===== config.mk =====
export PLATFORM = asap7
export DESIGN_NAME = uart_tx_ctrl
export DESIGN_NICKNAME = d
export VERILOG_FILES = /design/src/rtl/uart_pkg.sv /design/src/rtl/uart_tx_ctrl.sv
export SDC_FILE = /design/constraint.sdc
export NUM_CORES = 1
export LEC_CHECK = 0
export ABC_AREA = 1
export ABC_CLOCK_PERIOD_IN_PS = 172
export BUFFER_PORTS_ARGS = -buffer_cell BUFx2_ASAP7_75t_R
export CAP_MARGIN = 20
export CORE_MARGIN = 0.75
export CORE_UTILIZATION = 52
export CORNER = BC
export DETAILED_ROUTE_END_ITERATION = 6
export HOLD_SLACK_MARGIN = 3.0
export PLACE_DENSITY_LB_ADDON = 0.08
export SETUP_SLACK_MARGIN = 5.0
export SLEW_MARGIN = 20
export SYNTH_ARGS = -nofsm -noshare
export SYNTH_HDL_FRONTEND = slang
export SYNTH_SLANG_ARGS = --single-unit

===== constraint.sdc =====
# times in ps, capacitances in fF
create_clock -name clk -period 172 [get_ports clk]
set_clock_uncertainty 5 [all_clocks]
set_input_delay 25.8 -clock clk [delete_from_list [all_inputs] [get_ports clk]]
set_output_delay 25.8 -clock clk [all_outputs]
set_load 0.5 [all_outputs]

===== src/rtl/uart_pkg.sv =====
// Shared UART definitions: transmit FSM states, oversampling ratio and frame-length helper.
package uart_pkg;

  localparam int OVERSAMPLE = 16;

  typedef enum logic [1:0] {
    IDLE  = 2'd0,
    START = 2'd1,
    DATA  = 2'd2,
    STOP  = 2'd3
  } tx_state_t;

  // Ticks from accept to tx_done for one frame.
  function automatic int frame_ticks(input int dbit, input int sb_tick);
    return OVERSAMPLE * (dbit + 1) + sb_tick;
  endfunction

endpackage


===== src/rtl/uart_tx_ctrl.sv =====
// UART transmit controller: one frame per accepted word (start, DBIT data bits LSB-first, stop),
// paced by a shared oversampling tick.
module uart_tx_ctrl
  import uart_pkg::*;
#(
  parameter int DBIT    = 8,
  parameter int SB_TICK = 16
) (
  input  logic            clk,
  input  logic            rst,
  input  logic            s_tick,
  input  logic            tx_valid,
  input  logic [DBIT-1:0] tx_data,
  output logic            tx_ready,
  output logic            tx_busy,
  output logic            tx_done,
  output logic            tx
);

  localparam int S_MAX = (SB_TICK > OVERSAMPLE) ? SB_TICK : OVERSAMPLE;
  localparam int SW    = $clog2(S_MAX);
  localparam int NW    = $clog2(DBIT);

  localparam logic [SW-1:0] OS_LAST = SW'(OVERSAMPLE - 1);
  localparam logic [SW-1:0] SB_LAST = SW'(SB_TICK - 1);
  localparam logic [NW-1:0] N_LAST  = NW'(DBIT - 1);

  tx_state_t       state, state_nxt;
  logic [SW-1:0]   s_cnt, s_nxt;
  logic [NW-1:0]   n_cnt, n_nxt;
  logic [DBIT-1:0] shreg, sh_nxt;
  logic            tx_reg, tx_nxt;
  logic            done_reg, done_nxt;

  always_ff @(posedge clk or posedge rst) begin
    if (rst) begin
      state    <= IDLE;
      s_cnt    <= '0;
      n_cnt    <= '0;
      shreg    <= '0;
      tx_reg   <= 1'b1;
      done_reg <= 1'b0;
    end else begin
      state    <= state_nxt;
      s_cnt    <= s_nxt;
      n_cnt    <= n_nxt;
      shreg    <= sh_nxt;
      tx_reg   <= tx_nxt;
      done_reg <= done_nxt;
    end
  end

  always_comb begin
    state_nxt = state;
    s_nxt     = s_cnt;
    n_nxt     = n_cnt;
    sh_nxt    = shreg;
    tx_nxt    = tx_reg;
    done_nxt  = 1'b0;
    case (state)
      IDLE: begin
        // A tick coinciding with accept is deliberately not counted.
        if (tx_valid) begin
          sh_nxt    = tx_data;
          s_nxt     = '0;
          n_nxt     = '0;
          tx_nxt    = 1'b0;
          state_nxt = START;
        end
      end
      START: begin
        if (s_tick) begin
          if (s_cnt == OS_LAST) begin
            s_nxt     = '0;
            tx_nxt    = shreg[0];
            state_nxt = DATA;
          end else begin
            s_nxt = s_cnt + 1'b1;
          end
        end
      end
      DATA: begin
        if (s_tick) begin
          if (s_cnt == OS_LAST) begin
            s_nxt  = '0;
            sh_nxt = {1'b0, shreg[DBIT-1:1]};
            if (n_cnt == N_LAST) begin
              tx_nxt    = 1'b1;
              state_nxt = STOP;
            end else begin
              n_nxt  = n_cnt + 1'b1;
              tx_nxt = shreg[1];
            end
          end else begin
            s_nxt = s_cnt + 1'b1;
          end
        end
      end
      STOP: begin
        if (s_tick) begin
          if (s_cnt == SB_LAST) begin
            s_nxt     = '0;
            done_nxt  = 1'b1;
            state_nxt = IDLE;
          end else begin
            s_nxt = s_cnt + 1'b1;
          end
        end
      end
      default: state_nxt = IDLE;
    endcase
  end

  assign tx_ready = (state == IDLE);
  assign tx_busy  = ~tx_ready;
  assign tx_done  = done_reg;
  assign tx       = tx_reg;

endmodule


Word level (Yosys, flattened, before mapping). Index checks and enable logic that the tools add are counted. Widths: inputs -> output; s select.

Bitwise operators: 1. Equality and inequality tests: 15. Multiplexer cells: 32. Add/sub/neg operators: 2. Reduce and logical (&&, ||, !) cells: 9.

Operators by type and width (count): $mux 8 (3); $ne 2x2->1 const B (9); $mux 2 (8); $pmux 8 s2 (1); $mux 3 (4); $mux 4 (3); $mux 1 (9); $pmux 2 s4 (1); $pmux 4 s2 (1); $reduce_and 8->1 (1); $pmux 3 s2 (1); $reduce_and 6->1 (1); $reduce_and 5->1 (1); $add 4x1->4 const B (1); $eq 2x2->1 const B (2); $eq 4x4->1 const B (1); $reduce_and 4->1 (1); $add 3x1->3 const B (1); $eq 3x3->1 const B (1); $pmux 1 s3 (1); $reduce_bool 3->1 (1); $reduce_or 3->1 (1); $eq 2x1->1 const B (1); $logic_not 2->1 (1); other kinds (4) (4).

Input port bits: 12. Output and inout bits: 4. Word-level logic and storage cells: 65. Register bits after elaboration: 19.

Depth between registers and ports, before layout. Gate-level depths: netlist (run 1).

Depth after elaboration: 5. Mapped depth: 9. Depth with buffers taken out: 7.

Worst setup path before layout (run 1). OpenSTA, ideal clock, no wires.

Kind: register -> register. Start point: register state[0]. End point: register shreg[5]. Data required time: 151.7 ps. Library setup time: 15.3 ps. Arrival: 157.8 ps. Period minus slack after synthesis: 178.1 ps. Path buffers: 2. Stages on the path, launching flop included: 10. Setup slack: -6.1 ps. Path through: DFFASRHQNx1 -> BUFx6f -> INVx8 -> NOR2x2 -> NAND2x2 -> NAND2x2 -> NOR3x2 -> BUFx12f -> NAND2x2 -> OAI21x1.

Longest elaborated chain between the ends: 3. Elaborated cells between the ends (all ways): 8. Those cells by class: 4 x eq/ne; 1 x mux; 3 x reduce/logical.

RTL lines: from (decl) (line uart_tx_ctrl.sv:28) `tx_state_t state, state_nxt;`; from (signal assigned) (line uart_tx_ctrl.sv:44) `state <= state_nxt;`; $eq 2x2->1 or $logic_not 2->1 (tied branches) (line uart_tx_ctrl.sv:60) `case (state)`; $ne 2x2->1 (no line) or $reduce_bool 2->1 (tied branches); $reduce_and 4->1 (no line); to (signal assigned) (line uart_tx_ctrl.sv:47) `shreg <= sh_nxt;`; to (decl) (line uart_tx_ctrl.sv:31) `logic [DBIT-1:0] shreg, sh_nxt;`.

Several ways; a longest one is shown, not always the timed one. A chain may end at the register's enable or synchronous reset.

Worst setup path after layout (run 1).
Start point: register state[0]. End point: output port tx_ready.

Longest elaborated chain between the ends: 1.

RTL lines: $logic_not 2->1 (line uart_tx_ctrl.sv:114) `assign tx_ready = (state == IDLE);`; to (decl) (line uart_tx_ctrl.sv:14) `output logic tx_ready,`.

No other way between the ends.

==> summary.md, run 1 <==
| Metric | Value |
|---|---|
| Unrepaired setup endpoints after global routing | true |
| First-pass GRT wire length | 547 µm |
| Largest family of logic cells by synthesized area | simple AND/OR/NAND/NOR gates |
| Fraction of synthesized cell area taken by the top area cell type | 39.8% |
| Fin crit share | 100% |
| Area delta synth->final | 32.6% |
| DR pass1 iterations | 2 |
| Design Area, Final | 24.0 µm² |
| Worst setup margin | -0.710 ps |
| Clock transition at the registers of the reported paths | 23 ps |
| Synth Register Bits | 19 |
| DIE WIDTH | 7.40 µm |
| Hold Crit Class | in2reg |
| # IOs | 16 |
| Leakage power | 12.7 nW |
| M2 Usage GRT | 16.1% |
| Area after DPL | 21.9 µm² |
| Post-synthesis simple-gate area fraction | 31.6% |
| Final setup TNS | -0.710 ps |
| Largest register by flop count | shreg |
| FFs w/ async S/R, synth | 100% |
| Root Driver | BUFx2 |
| GRT overflow | 0 |
| Sequential-to-total area share from yosys stat | 39.8% |
| Synth Cell Area | 18.1 µm² |
| Post-synth top cells | 19 x DFFASRHQNx1, 19 x INVx1, 19 x NOR2x1 |
| Tot Pwr | 0.00101 W |
| Syn Inst Count | 130 |
| Failing checks | negative setup slack |
| Synth unique cells | 24 |
| First DRT Iteration DRCs | 10 |
| Diodes inserted | 0 |
| Die area | 54.7 µm² |
| GRT Overall Usage | 8.17% |
| Port bufs | 15 |
| VDD IR-drop max | 24,300 µV |
| HPWL after DPL | 238 µm |
| Worst slew pin tran | 77.3 ps |
| CTS buffer count | 3 |
| Std cell rows | 21 |
| Sinks on Clock Net | 19 |
| Final setup vio count | 1 |
| Max reg flops | 8 |
| FMAX | 5790 MHz |
| Largest registers | shreg: 8 flops, s_cnt: 4 flops, n_cnt: 3 flops |
| Power per Cell Area | 42,100 nW/µm² |
| M3 Use GR | 19.1% |
| WHS | 8.96 ps |
| CTS tree | built |
| Setup crit start kind | register |
| Clock Tree Buf Depth | 2 |
| Synth top area cells | DFFASRHQNx1 40%, NOR2x1 9.2%, OAI21x1 6.4%, AOI21x1 5.8%, NAND2x1 5.8% |
| Vias per std cell | 5.51 |
| Leading area contributor after synthesis | DFFASRHQNx1 |
| Max-slew violations | 0 |
| Routability cong. | 0.486 |
| Worst-path maximum fanout | 3 |
| Share of cells above drive strength 1 | 36.7% |
| Fillers | 171 |
| Die height | 7.40 µm |
| Fraction of the mapped netlist area in compound gates | 18.5% |
| WL/cell | 1.34 µm |
| Slew margin rel. | 75.8% |
| Worst EP required | 141 ps |
| Final wirelength | 308 µm |
| H-tree depth | 1 |
| Fin. Hold Viols | 0 |
| Routed vias | 1,267 |
| Post-DRT Antenna Nets | 0 |
| Grt M4 use | 1.69% |
| Vias in the first global route | 1,317 |
| Core box area | 33.4 µm² |
| CP Class | reg2out |
| Min Tclk post-route | 173 ps |
| Primary flip-flop cell chosen by synthesis mapping | DFFASRHQNx1 |
| Pre-CTS setup slack | -1.55 ps |
| Crit path capture type | output pin |
| Initial Utilization | 54.2% |
| Worst Path Arrival | 142 ps |
| Mean Syn Cell Area | 0.139 µm² |
| Busiest layer in global routing | M3 |
| Final net count | 201 |
| Drt drc | 0 |
| Max Cap Violations | 0 |
| Worst skew pair latency | 33 ps |
| Run status | finished, violations left |
| Largest net degree at the start of global routing | 15 |
| XOR/XNOR Fraction of Synth Area | 0.886% |
| Yosys warns | 1 |
| Adder-cell share of the synthesized area | 0% |
cell type report:
cell class	count	area, µm²	area share [%]
Clock buffer	4	0.292	1.22
Timing Repair Buffer	40	3.62	15.1
Tap cell	42	1.22	5.11
Multi-Input combinational cell	85	9.72	40.5
Sequential cell	19	7.20	30.0
Tie cell	19	0.831	3.47
Inverter	21	1.09	4.56
logic make-up after synthesis:
kind of cell,Yosys count
DFF,19
and+or+nand+nor,53
buffers and inverters,25
AOI/OAI and AO/OA,31
other,1
xor gates and xnor gates,1
cells in the final DEF, fill, tap and decap left out:
cell / count
NOR2x1: 17
BUFx2: 20
AND2x2: 3
BUFx6f: 6
OA21x2: 2
NAND2x1: 9
DFFASRHQNx1: 19
NOR3x1: 3
XOR2x2: 1
AOI21x1: 9
AO21x1: 8
OAI21x1: 10
NOR2x2: 3
BUFx3: 18
INVx3: 2
NAND2x2: 8
INVx8: 1
AND3x1: 3
NOR3x2: 1
OR4x1: 1
OAI22x1: 1
NAND3x1: 3
TIEHIx1: 19
AO21x2: 1
AND2x4: 1
INVx1: 17
INVx2: 1
NAND3x2: 1
worst max-delay path, cell delays in order, from the launching register on:
cell,delay [ps]
DFFASRHQNx1,46
BUFx6f,19
NAND2x2,12
BUFx6f,15
INVx3,4
BUFx3,11
worst paths after layout:
check	from	endpoint	slack, ps	cells after the start
worst max-delay path	state[0]	tx_ready	-0.7	5
worst min-delay path	tx_data[7]	shreg[7]	9	4
worst max register to register	state[0]	n_cnt[1]	1	9
worst min register to register	shreg[0]	shreg[0]	35	1
max in group asynchronous	rst	state[0]	101	4
min in group asynchronous	rst	s_cnt[0]	13	3
report_power, final:
group          internal, W  switching, W
clock            0.0000311     0.0000506
combinational     0.000276      0.000322
sequential        0.000268     0.0000617
total             0.000575      0.000434
repair_timing:
action / in CTS / in global routing
setup buffers: 8 / 3
gates cloned: 0 / 0
hold endpoints to repair: 11 / 0
endpoints found under the setup margin: 14 / 16
resized for setup: 10 / 6
hold buffers: 2 / 0
pin swaps: 2 / 9
stage by stage:
step           utilization (%)  std cells
2_1_floorplan                -        148
3_3_place_gp              65.6        213
3_5_place_dp              65.6        213
4_1_cts                   70.3        227
5_1_grt                   71.9        230
6_report                  71.9        230
routing by layer:
metal	wire length (µm)	part of all wire, %
M2	104	34
M3	175	57
M4	17	5.5
M5	9	2.9
M6	0	0
M7	0	0
Note: power is estimated with default switching activity, not from simulation.
==> run 2, diff against run 1 <==
ABC_CLOCK_PERIOD_IN_PS = 170   (was 172)
CORE_UTILIZATION = 55   (was 52)
clock period = 170 ps   (was 172 ps; I/O delays follow)
==> run 2 against run 1 <==
Compared with the run above: the flow still finishes with violations (negative setup slack); final cell count fell by 0.87%; via count fell by 1.6%; register-to-register slack got worse by 7 ps; routed wire length fell by 4.2%; design area fell by 1.8%.
==> summary.md, run 2 (same netlist as run 1, synthesis figures left out) <==
| Metric | Value |
|---|---|
| Post-DRT Antenna Nets | 0 |
| Failing checks | negative setup slack |
| WHS | 5.02 ps |
| Vias per std cell | 5.47 |
| Final net count | 199 |
| Tot Pwr | 0.00102 W |
| Max Cap Violations | 0 |
| First-pass GRT wire length | 503 µm |
| Fillers | 172 |
| Most frequent cells in the layout | 19 x DFFASRHQNx1, 19 x TIEHIx1, 19 x BUFx3 |
| FMAX | 5710 MHz |
| Leakage power | 12.1 nW |
| Worst EP required | 187 ps |
| Reg2Reg Depth | 9 |
| # IOs | 16 |
| Die area | 52.3 µm² |
| GRT overflow | 0 |
| Std cell rows | 21 |
| Max-slew violations | 0 |
| Hold Crit Class | in2async |
| M2 wire length | 121 µm |
| CTS buffer count | 3 |
| Final wirelength | 295 µm |
| Fin crit share | 103% |
| Root Driver | BUFx2 |
| Clock Tree Buf Depth | 2 |
| Worst Path Arrival | 192 ps |
| Critical path's largest stage delay | 49 ps |
| CTS tree | built |
| HPWL after DPL | 231 µm |
| Min Tclk post-route | 175 ps |
| Largest registers | shreg: 8 flops, s_cnt: 4 flops, n_cnt: 3 flops |
| Seq. cell area | 7.20 µm² |
| Power per Cell Area | 43,500 nW/µm² |
| GRT Overall Usage | 7.84% |
| Fin. Hold Viols | 0 |
| Routability cong. | 0.493 |
| Unrepaired setup endpoints after global routing | true |
| Run status | finished, violations left |
| Largest register by flop count | shreg |
| Design Area, Final | 23.5 µm² |
| Share of cells above drive strength 1 | 34.9% |
| Final setup vio count | 12 |
| Slew margin rel. | 82.5% |
| VDD IR-drop max | 19,300 µV |
| Slowest stage cell, crit path | DFFASRHQNx1 |
| Worst setup margin | -5.16 ps |
| Pre-CTS setup slack | -0.913 ps |
| Sinks on Clock Net | 19 |
| DIE WIDTH | 7.24 µm |
| Worst slew pin tran | 56.0 ps |
| H-tree depth | 1 |
| First DRT Iteration DRCs | 35 |
| DR pass1 iterations | 3 |
| CP Class | reg2reg |
| Clock transition at the registers of the reported paths | 26 ps |
| Port bufs | 15 |
| Largest net degree at the start of global routing | 15 |
| Fin cells | 228 |
| Initial Utilization | 55.8% |
| Area of the multi-input gates | 9.42 µm² |
| CP Cell Sequence | BUFx6f, INVx8, NOR2x2, NAND2x2, NAND2x2, NOR3x2, BUFx6f, AOI21x1, NOR2x1 |
| WL/cell | 1.29 µm |
| Worst-path maximum fanout | 5 |
| DR WL M4 | 15 µm |
| WL M3 | 148 µm |
| Die height | 7.24 µm |
| Drt drc | 0 |
| Setup crit start kind | register |
| Max reg flops | 8 |
| Worst skew pair latency | 35 ps |
| Routed vias | 1,247 |
| Diodes inserted | 0 |
| Core box area | 32.5 µm² |
| Vias in the first global route | 1,234 |
| Crit path capture type | register |
| Inst Count DP | 216 |
| Area delta synth->final | 30.1% |
| Area after DPL | 22.2 µm² |
==> run 2: cell types whose count changed in the layout (fill, tap and decap cells not counted), moves of 2 or more <==
| cell | delta |
|---|---|
| INVx2 | +3 |
| INVx3 | -2 |
| BUFx6f | -2 |
| BUFx2 | -2 |
==> run 2: worst max-delay path, delay by kind of cell (launching register included) <==
family,cells,cell delay [ps]
AND/OR/NAND/NOR,5,54
flip-flops,1,49
AO/OA/AOI/OAI,1,8
buffers and inverters,3,44
==> run 2: worst paths after layout <==
check / from / endpoint / slack [ps]
setup / recovery: state[0] / n_cnt[0] / -5
setup reg to reg: state[0] / n_cnt[0] / -5
max in group asynchronous: rst / shreg[3] / 107
hold / removal: rst / tx_done / 5
min in group clk: tx_data[7] / shreg[7] / 6
hold reg to reg: shreg[0] / shreg[0] / 34
==> run 2: metrics by stage <==
step | TNS (ps) | utilization, %
6_report | -44.5 | 72.6
3_3_place_gp | -0.377 | 68.5
5_1_grt | -133 | 72.6
2_1_floorplan | -51.2 | -
4_1_cts | -33.7 | 71.7
3_5_place_dp | -2.10 | 68.5
==> run 2: metal layers <==
metal  up-vias  part of all wire, %  global-route usage (%)
M7           -                    0                       0
M1         500                    -                       -
M5           0                  3.4                    3.30
M3          44                   50                    15.4
M4          13                  5.1                    1.55
M2         690                   41                    18.3
M6           0                    0                       0
==> run 2: layout make-up <==
class	count	area share [%]
Multi-Input combinational cell	85	40.0
Timing Repair Buffer	38	14.2
Clock buffer	4	1.92
Tap cell	42	5.20
Tie cell	19	3.53
Sequential cell	19	30.6
Inverter	21	4.58
==> run 2: where the power goes <==
group	switching [W]	leakage (nW)	internal, W
registers	0.0000620	2.17	0.000271
clock network	0.0000560	0.359	0.0000638
logic	0.000312	9.54	0.000260
total	0.000430	12.1	0.000595
==> run 2: repair_timing <==
| action | 4_1_cts | 5_1_grt |
|---|---|---|
| cloned | 0 | 0 |
| setup buffers | 4 | 2 |
| setup endpoints to repair | 15 | 18 |
| pin swaps | 2 | 1 |
| hold buffers | 2 | 0 |
| hold endpoints to repair | 8 | 0 |
| gates resized for setup | 5 | 3 |
==> run 3, diff against run 2 <==
CELL_PAD_IN_SITES_DETAIL_PLACEMENT = 1   (was not set)
CELL_PAD_IN_SITES_GLOBAL_PLACEMENT = 1   (was not set)
CORE_UTILIZATION = 46   (was 55)
SLEW_MARGIN = not set   (was 20)
==> run 3 against run 2 <==
Compared with the run above: design area is 0.50% lower; the run still ends with negative setup slack unresolved; non-clock buffer count decreased by 3; routed wire length is 13% higher; register-to-register slack lost 5 ps; critical path type unchanged; utilization down 12 points; worst setup slack worse by 5.4 ps; flip-flop and latch count is the same; critical path depth unchanged; final cell count is 0.44% higher.
==> summary.md, run 3 (same netlist as run 1, synthesis figures left out) <==
| Metric | Value |
|---|---|
| Largest register by flop count | shreg |
| Power per Cell Area | 42,100 nW/µm² |
| GRT overflow | 0 |
| Crit path capture type | register |
| Std cell rows | 23 |
| Root Driver | BUFx2 |
| Failing checks | negative setup slack |
| Worst Path Arrival | 197 ps |
| Hold Crit Class | in2async |
| Core box area | 38.9 µm² |
| Sw Share | 43.9% |
| Critical path's largest stage delay | 49 ps |
| Vias in the first global route | 1,263 |
| Sequential power share | 34.0% |
| HPWL after DPL | 276 µm |
| Area of the multi-input gates | 9.59 µm² |
| Run status | finished, violations left |
| Fin crit share | 106% |
| DR WL M4 | 15 µm |
| Int Pwr | 0.000554 W |
| Largest net degree at the start of global routing | 16 |
| Leakage power | 11.9 nW |
| Max-slew violations | 0 |
| WL M3 | 180 µm |
| Diodes inserted | 0 |
| CTS tree | built |
| First DRT Iteration DRCs | 31 |
| Final net count | 196 |
| Fin. Hold Viols | 0 |
| Setup crit start kind | register |
| Worst skew pair latency | 35 ps |
| Fillers | 307 |
| DR pass1 iterations | 2 |
| # IOs | 16 |
| Drt drc | 0 |
| Unrepaired setup endpoints after global routing | true |
| CTS buffer count | 3 |
| CP Class | reg2reg |
| Seq. cell area | 7.20 µm² |
| Vias per std cell | 5.29 |
| Die area | 60.4 µm² |
| GRT Overall Usage | 7.76% |
| Largest registers | shreg: 8 flops, s_cnt: 4 flops, n_cnt: 3 flops |
| H-tree depth | 1 |
| Die height | 7.77 µm |
| M2 wire length | 121 µm |
| Gate power share | 57.5% |
| Routed vias | 1,211 |
| Post-DRT Antenna Nets | 0 |
| Max Cap Violations | 0 |
| Fin cells | 229 |
| VDD IR-drop max | 9150 µV |
| First-pass GRT wire length | 563 µm |
| Worst EP required | 186 ps |
| FMAX | 5540 MHz |
| Routability cong. | 0.500 |
| DIE WIDTH | 7.77 µm |
| Area delta synth->final | 29.5% |
| Slowest stage cell, crit path | DFFASRHQNx1 |
| CP Cell Sequence | BUFx6f, INVx8, NOR2x2, NAND2x2, NAND2x2, NOR3x2, BUFx6f, AOI21x1, NOR2x1 |
| Initial Utilization | 46.5% |
| Clock Tree Buf Depth | 2 |
| Inst Count DP | 220 |
| Worst slew pin tran | 92.6 ps |
| Final wirelength | 333 µm |
| Final Util | 60.2% |
| Share of cells above drive strength 1 | 35.0% |
| Clk pwr share | 8.5% |
| Min Tclk post-route | 181 ps |
| Sinks on Clock Net | 19 |
| Clock transition at the registers of the reported paths | 25 ps |
| Port bufs | 15 |
| Worst-path maximum fanout | 6 |
| Max reg flops | 8 |
| Most frequent cells in the layout | 19 x DFFASRHQNx1, 19 x TIEHIx1, 18 x NOR2x1, 18 x BUFx2 |
| Worst setup margin | -10.5 ps |
| WL/cell | 1.45 µm |
| Slew margin rel. | 71.1% |
| Net Sw Power | 0.000433 W |
| Final setup vio count | 17 |
-- run 3: final cells by class --
class | count | share of cell area (%)
multi-input cells | 85 | 40.9
flip-flops and latches | 19 | 30.7
repair buffers | 35 | 13.2
well taps | 46 | 5.72
inverters | 21 | 4.60
tie cells | 19 | 3.55
clock buffers | 4 | 1.24
-- run 3: routing by layer --
metal / vias up / GRT usage, % / share of wire (%)
M7: - / 0 / 0
M6: 0 / 0 / 0
M5: 0 / 3.35 / 4.8
M4: 16 / 1.27 / 4.5
M3: 36 / 17.2 / 54
M2: 665 / 15.7 / 36
M1: 494 / - / -
-- run 3: power groups by stage --
stage	Combinational [W]	Clock, W	Sequential, W
5_1_grt	0.000597	0.0000915	0.000342
3_3_place_gp	0.000525	0	0.000339
4_1_cts	0.000564	0.0000857	0.000337
2_1_floorplan	0.000417	0	0.000340
6_report	0.000568	0.0000840	0.000335
3_5_place_dp	0.000534	0	0.000342
-- run 3: path summary, 6_finish.rpt --
path | slack [ps] | cells past startpoint | to | startpoint
setup / recovery | -11 | 9 | n_cnt[1] | state[0]
hold reg to reg | 34 | 1 | shreg[0] | shreg[0]
min in group clk | 7 | 4 | shreg[7] | tx_data[7]
hold / removal | 3 | 2 | n_cnt[0] | rst
max in group asynchronous | 106 | 3 | state[1] | rst
setup reg to reg | -11 | 9 | n_cnt[1] | state[0]
-- run 3: timing repair --
item	in CTS	in global routing
hold buffers	1	0
pin swaps	5	5
endpoints found under the hold margin	1	0
setup buffers	2	1
gates resized for setup	10	2
cloned	1	0
endpoints found under the setup margin	16	18
-- run 3: through the flow --
stage          setup WS (ps)  hold slack, ps  total power [W]  cell area, µm²  TNS (ps)
2_1_floorplan          -7.94            21.5         0.000757            18.9     -51.2
3_3_place_gp           -2.33            33.5         0.000864            22.3     -10.2
3_5_place_dp           -5.63            34.1         0.000876            22.3     -28.7
4_1_cts                -9.22            3.08         0.000986            23.3     -90.9
5_1_grt                -16.6            4.24          0.00103            23.4      -214
6_report               -10.5            2.55         0.000987            23.4      -112
-- run 3: worst max-delay path: cells and delay by family (launching register included) --
| family | cells | cell delay (ps) |
|---|---|---|
| buffers and inverters | 3 | 45 |
| DFF | 1 | 49 |
| AOI/OAI and AO/OA | 1 | 8 |
| and+or+nand+nor | 5 | 56 |
